===== src/rtl/pmem_responder_pkg.sv =====
// Shared types for the physical-memory responder: bus word/block types,
// responder FSM state and latency counter width.
package pmem_responder_pkg;

    typedef logic [15:0]  lc3b_word;
    typedef logic [127:0] lc3b_block;
    typedef logic [3:0]   lc3b_pmem_lat;

    typedef enum logic [1:0] {
        PMEM_IDLE,
        PMEM_BUSY,
        PMEM_RESP
    } lc3b_pmem_state;

endpackage


===== src/rtl/pmem_store.sv =====
// Block store behind the responder: 2^LINE_BITS x 128-bit entries,
// synchronous write, asynchronous read. Contents are deliberately not reset.
module pmem_store
    import pmem_responder_pkg::*;
#(
    parameter int LINE_BITS = 5
) (
    input  logic                 clk,
    input  logic                 write,
    input  logic [LINE_BITS-1:0] index,
    input  lc3b_block            datain,
    output lc3b_block            dataout
);

    lc3b_block data_q [2**LINE_BITS];

    always_ff @(posedge clk) begin
        if (write) begin
            data_q[index] <= datain;
        end
    end

    assign dataout = data_q[index];

endmodule


===== src/rtl/pmem_responder.sv =====
// Physical-memory responder for the 128-bit block bus: fixed-latency
// read/write service with a sticky flag for initiator protocol violations.
//
// state     | meaning
// PMEM_IDLE | waiting for pmem_read/pmem_write; latches the request
// PMEM_BUSY | counting down latency; access commits when counter hits 0
// PMEM_RESP | pmem_resp high for this one cycle; request ignored
module pmem_responder
    import pmem_responder_pkg::*;
#(
    parameter int LATENCY   = 4,
    parameter int LINE_BITS = 5
) (
    input  logic      clk,
    input  logic      reset_n,
    input  logic      pmem_read,
    input  logic      pmem_write,
    input  lc3b_word  pmem_address,
    input  lc3b_block pmem_wdata,
    output lc3b_block pmem_rdata,
    output logic      pmem_resp,
    output logic      pmem_error
);

    localparam lc3b_pmem_lat LAT_LOAD = (LATENCY > 1) ? lc3b_pmem_lat'(LATENCY - 2) : '0;

    lc3b_pmem_state       state_q;
    lc3b_pmem_lat         cnt_q;
    logic                 rd_q, wr_q;
    logic [11:0]          addr_q;
    lc3b_block            wdata_q;
    lc3b_block            rdata_q;
    logic                 resp_q;
    logic                 error_q;

    logic                 accept, commit_now, commit_wr, store_we, viol;
    logic [LINE_BITS-1:0] store_index;
    lc3b_block            store_wdata, store_rdata;
    logic                 unused_addr_lsb;

    assign unused_addr_lsb = ^pmem_address[3:0];

    assign accept = (state_q == PMEM_IDLE) && (pmem_read || pmem_write);

    // LATENCY=1 commits on the acceptance edge, straight from the bus.
    always_comb begin
        commit_now  = (state_q == PMEM_BUSY) && (cnt_q == '0);
        commit_wr   = wr_q;
        store_index = addr_q[LINE_BITS-1:0];
        store_wdata = wdata_q;
        if (LATENCY == 1) begin
            commit_now  = accept;
            commit_wr   = pmem_write;
            store_index = pmem_address[4 +: LINE_BITS];
            store_wdata = pmem_wdata;
        end
    end

    assign store_we = reset_n && commit_now && commit_wr;

    assign viol = (state_q == PMEM_BUSY) &&
                  (!(pmem_read || pmem_write) ||
                   ({pmem_read, pmem_write} != {rd_q, wr_q}) ||
                   (pmem_address[15:4] != addr_q) ||
                   (wr_q && (pmem_wdata != wdata_q)));

    pmem_store #(.LINE_BITS(LINE_BITS)) u_store (
        .clk     (clk),
        .write   (store_we),
        .index   (store_index),
        .datain  (store_wdata),
        .dataout (store_rdata)
    );

    always_ff @(posedge clk or negedge reset_n) begin
        if (!reset_n) begin
            state_q <= PMEM_IDLE;
            cnt_q   <= '0;
            rd_q    <= 1'b0;
            wr_q    <= 1'b0;
            addr_q  <= '0;
            wdata_q <= '0;
            rdata_q <= '0;
            resp_q  <= 1'b0;
            error_q <= 1'b0;
        end else begin
            resp_q <= 1'b0;
            if (viol) begin
                error_q <= 1'b1;
            end
            case (state_q)
                PMEM_IDLE: begin
                    if (accept) begin
                        rd_q    <= pmem_read;
                        wr_q    <= pmem_write;
                        addr_q  <= pmem_address[15:4];
                        wdata_q <= pmem_wdata;
                        if (pmem_read && pmem_write) begin
                            error_q <= 1'b1;
                        end
                        if (LATENCY == 1) begin
                            if (!pmem_write) begin
                                rdata_q <= store_rdata;
                            end
                            resp_q  <= 1'b1;
                            state_q <= PMEM_RESP;
                        end else begin
                            cnt_q   <= LAT_LOAD;
                            state_q <= PMEM_BUSY;
                        end
                    end
                end
                PMEM_BUSY: begin
                    if (cnt_q != '0) begin
                        cnt_q <= cnt_q - 1'b1;
                    end else begin
                        if (!wr_q) begin
                            rdata_q <= store_rdata;
                        end
                        resp_q  <= 1'b1;
                        state_q <= PMEM_RESP;
                    end
                end
                PMEM_RESP: state_q <= PMEM_IDLE;
                default:   state_q <= PMEM_IDLE;
            endcase
        end
    end

    assign pmem_rdata = rdata_q;
    assign pmem_resp  = resp_q;
    assign pmem_error = error_q;

endmodule

===== config.mk =====
export PLATFORM = asap7
export DESIGN_NAME = pmem_responder
export DESIGN_NICKNAME = d
export VERILOG_FILES = /design/src/rtl/pmem_responder_pkg.sv /design/src/rtl/pmem_store.sv /design/src/rtl/pmem_responder.sv
export SDC_FILE = /design/constraint.sdc
export NUM_CORES = 2
export LEC_CHECK = 0
export ABC_AREA = 1
export ABC_CLOCK_PERIOD_IN_PS = 405
export BUFFER_PORTS_ARGS = -buffer_cell BUFx2_ASAP7_75t_R
export CAP_MARGIN = 20
export CORE_AREA = 1 1 71.6 64.7
export CORNER = BC
export CTS_BUF_LIST = BUFx2_ASAP7_75t_R BUFx4_ASAP7_75t_R BUFx8_ASAP7_75t_R
export CTS_CLUSTER_SIZE = 40
export DETAILED_ROUTE_END_ITERATION = 8
export DIE_AREA = 0 0 72.6 65.7
export GPL_TIMING_DRIVEN = 0
export PLACE_DENSITY = 0.89
export SLEW_MARGIN = 20
export SYNTH_ARGS = -nofsm -noshare
export SYNTH_HDL_FRONTEND = slang
export SYNTH_SLANG_ARGS = --single-unit

===== constraint.sdc =====
# times in ps, capacitances in fF
create_clock -name clk -period 405 [get_ports clk]
set_input_delay 20.25 -clock clk [delete_from_list [all_inputs] [get_ports clk]]
set_output_delay 20.25 -clock clk [all_outputs]
set_load 0.5 [all_outputs]

==> impl_results.md <==
- Status: finished with violations
- Failing checks: setup timing
- Reg power frac: 37.7%
- CTS Buf Count: 464
- Final Max Slew Viols: 0
- Multi-input gate area: 1250 um2
- Top Ports: 278
- Yosys reg bits: 4374
- Area growth, synth to finish: 9.46%
- Cells after synthesis: 22000
- Fill cells: 19500
- Compound-cell area share of the yosys netlist: 27.1%
- Fin nets: 24400
- CP Data Arrival Time: 529 ps
- Post-synthesis adder-cell area fraction: 0%
- Max Clock Freq: 2350 MHz
- Final worst-path cycle share: 105%
- RSZ-0062 raised after global routing: yes
- Buf+Inv Stages, Crit Path: 4
- Crit-path max cell delay: 54 ps
- Core ar.: 4470 um2
- CTS Sinks: 4374
- Sw Ratio: 38.5%
- Sequential cell area: 1300 um2
- # rows: 235
- Worst Tran Pin Value: 237 ps
- I/O Buffers: 273
- M2 wire length: 25200 um
- Top-area cell type share of the netlist area: 41.2%
- Crit path kind: reg2reg
- CP top delay family: buffers and inverters
- Setup TNS: -220 ps
- First-pass GRT wire length: 137000 um
- ANT nets after route: 0
- Post-synthesis async set-or-reset flop share: 6.36%
- Synth area leaders: DFFHQNx1 (41%), AO21x1 (14%), NOR2x1 (13%), INVx1 (4.8%), AOI22x1 (4.5%)
- Vias: 228000
- Setup Skew: 14.3 ps
- Final Hold Viols: 0
- Worst-case clock buffer depth: 4
- Power per cell area: 25300 nW/um2
- Slowest-stage cell, CP: BUFx2
- Die width: 72.6 um
- Diode count: 0
- Final worst slack: -20.9 ps
- Int Power: 49.4 mW
- MaxCap Viol Count: 0
- Final HPWL DP: 70300 um
- Grt total ovfl: 0
- Simple-gate share of the synthesized area: 15.2%
- Mean Syn Cell Area: 0.132 um2
- Required time worst endpoint: 508 ps
- Cell taking the most area after synthesis: DFFHQNx1
- H-tree lvl count: 5
- Min Tclk post-route: 426 ps
- Worst skew pair latency: 127 ps
- DRC errors left: 0
- Gate power share: 45.6%
- Worst-path clk slew: 15 ps
- Vias in the first global route: 189000
- Pin count of the biggest net entering global routing: 76
- Layout cell share with drive strength beyond 1: 22.0%
- Ys flop type: DFFHQNx1
- Worst slew margin: 25.8%
- M3 routed wirelength: 44800 um
- DRT Pass-1 Iters: 6
- Detailed Route WL: 103000 um
- Main combinational cell family by area after synthesis: compound AO/OA/AOI/OAI gates
- WL M4: 24800 um
- TritonCTS clock tree: built
- # setup viols final: 40
- Root buffer cell: BUFx8
- Initial Util: 64.8%
- HP Class: in2async
- CP Capture Type: register
- Chip height: 65.7 um
- Clk network pwr share: 16.6%
- Startpoint Class: register
- Yosys cell types: 37
- Initial detailed-routing violation count: 6187
- Post-Syn Area: 2900 um2
- VDD IR max: 0.0150 V
- Ys Warns: 1
- Leak pwr: 2030 nW
- Post-layout util: 71.0%
- Vias per Instance: 8.96
- Crit path cell chain: BUFx3 > NOR2x1 > BUFx2 > BUFx2 > BUFx3 > AOI221x1 > OA21x2 > AOI21x1
- Die area: 4770 um2
- Worst Hold Margin: 10.9 ps
- Tot GR Track Use: 24.8%
- Sequential share of the synthesized area: 44.8%
- WL/cell: 4.07 um
- GPL Wtd Cong: 0.682
- Worst-path maximum fanout: 10
- XOR/XNOR Fraction of Synth Area: 0.779%
- P_sw: 30.9 mW
-- kinds of logic (layout without fill, tap and decap cells) --
logic type / after synthesis / after routing
buffers and inverters: 5075 / 7511
xor gates and xnor gates: 141 / 141
other: 1 / 278
AOI/OAI and AO/OA: 7449 / 7449
and+or+nand+nor: 4929 / 4929
DFF: 4374 / 4374
-- worst paths after layout --
check / from / end / slack [ps] / depth (start not counted)
setup / recovery: addr_q[0] / pmem_rdata[59] / -21 / 8
max in group asynchronous: reset_n / pmem_rdata[115] / 117 / 10
hold / removal: reset_n / store_wdata[52] / 11 / 7
min in group clk: pmem_wdata[56] / store_wdata[56] / 16 / 10
hold reg to reg: pmem_rdata[35] / pmem_rdata[35] / 40 / 1
setup reg to reg: addr_q[0] / pmem_rdata[59] / -21 / 8
-- per-stage QoR --
step                      setup slack [ps]  cells  total power, mW  cell area (um2)
after floorplan                        155  22200             56.8             2910
after global placement                -570  23200             64.2             2950
after detailed placement             -80.0  23200             64.6             2960
after CTS                            0.174  25400             78.4             3170
after global routing                -0.799  25400             81.0             3180
final                                -20.9  25400             80.3             3180
-- cells in the final DEF, fill, tap and decap left out, types with 69 or more instances in the layout --
master / netlist / routed
AOI22x1: 903 / 903
AO21x1: 4681 / 4681
BUFx2: 1274 / 3019
INVx1: 3167 / 3169
OA21x2: 371 / 371
TIEHIx1: 1 / 278
BUFx3: 185 / 206
NAND2x1: 87 / 87
OA22x2: 306 / 306
AO22x1: 509 / 509
BUFx12f: 352 / 353
AO221x1: 75 / 75
OAI22x1: 300 / 300
BUFx6f: 64 / 69
BUFx8: 0 / 582
DFFHQNx1: 4096 / 4096
XOR2x2: 133 / 133
AND2x2: 238 / 238
AOI21x1: 224 / 224
NOR2x1: 4343 / 4343
DFFASRHQNx1: 278 / 278
AND4x1: 94 / 94
-- tightest hold or removal path, delay by kind of cell --
family | cells | cell delay, ps
buffers and inverters | 7 | 142
-- cells in the mapped netlist, types with 34 or more instances --
| library cell | count |
|---|---|
| AOI21x1 | 224 |
| NOR3x1 | 63 |
| AOI211x1 | 67 |
| AOI22x1 | 903 |
| AND2x2 | 238 |
| BUFx2 | 1274 |
| AO22x1 | 509 |
| DFFHQNx1 | 4096 |
| AO21x1 | 4681 |
| XOR2x2 | 133 |
| BUFx3 | 185 |
| AO221x1 | 75 |
| INVx1 | 3167 |
| BUFx6f | 64 |
| OAI22x1 | 300 |
| BUFx12f | 352 |
| NOR2x1 | 4343 |
| AND4x1 | 94 |
| NOR2x2 | 34 |
| DFFASRHQNx1 | 278 |
| NAND2x1 | 87 |
| OA22x2 | 306 |
| OA21x2 | 371 |
-- layer usage --
layer,GRT usage [%],part of all wire [%],vias up
M1,-,-,75600
M2,48.6,24,119000
M3,45.9,43,27600
M4,17.0,24,4520
M5,11.7,7.7,456
M6,0.0627,0.43,38
M7,0.234,0.14,-
-- sequential cells by signal (all words and copies together), names as in the netlist --
name	flops
addr_q	12
cnt_q	4
commit_wr	1
pmem_error	1
pmem_rdata	128
pmem_resp	1
rd_q	1
state_q	2
store_wdata	128
u_store.data_q	4096
-- power groups by stage --
stage	Clock (mW)	Combinational, mW	Sequential, mW
finish	13.4	36.7	30.3
CTS	13.0	35.2	30.2
detailed placement	0	33.8	30.7
global placement	0	33.5	30.7
floorplan	0	26.4	30.4
global route	13.5	36.9	30.5
-- cell type report --
| class | instances | share of cell area [%] |
|---|---|---|
| clock inverter | 74 | 0.249 |
| tap | 707 | 0.649 |
| tie | 278 | 0.383 |
| clock buffer | 775 | 3.64 |
| timing repair buffer | 1587 | 3.72 |
| multi-input combinational | 12500 | 39.3 |
| buffer | 1907 | 6.76 |
| sequential | 4374 | 40.9 |
| inverter | 3168 | 4.36 |
-- repair_timing --
action / CTS / global route
cloned: 0 / 3
hold endpoints to repair: 295 / 0
setup buffers: 0 / 19
setup endpoints to repair: 45 / 3858
hold buffers: 1287 / 0
pin swaps: 0 / 3
Note: power is estimated with default switching activity, not from simulation.
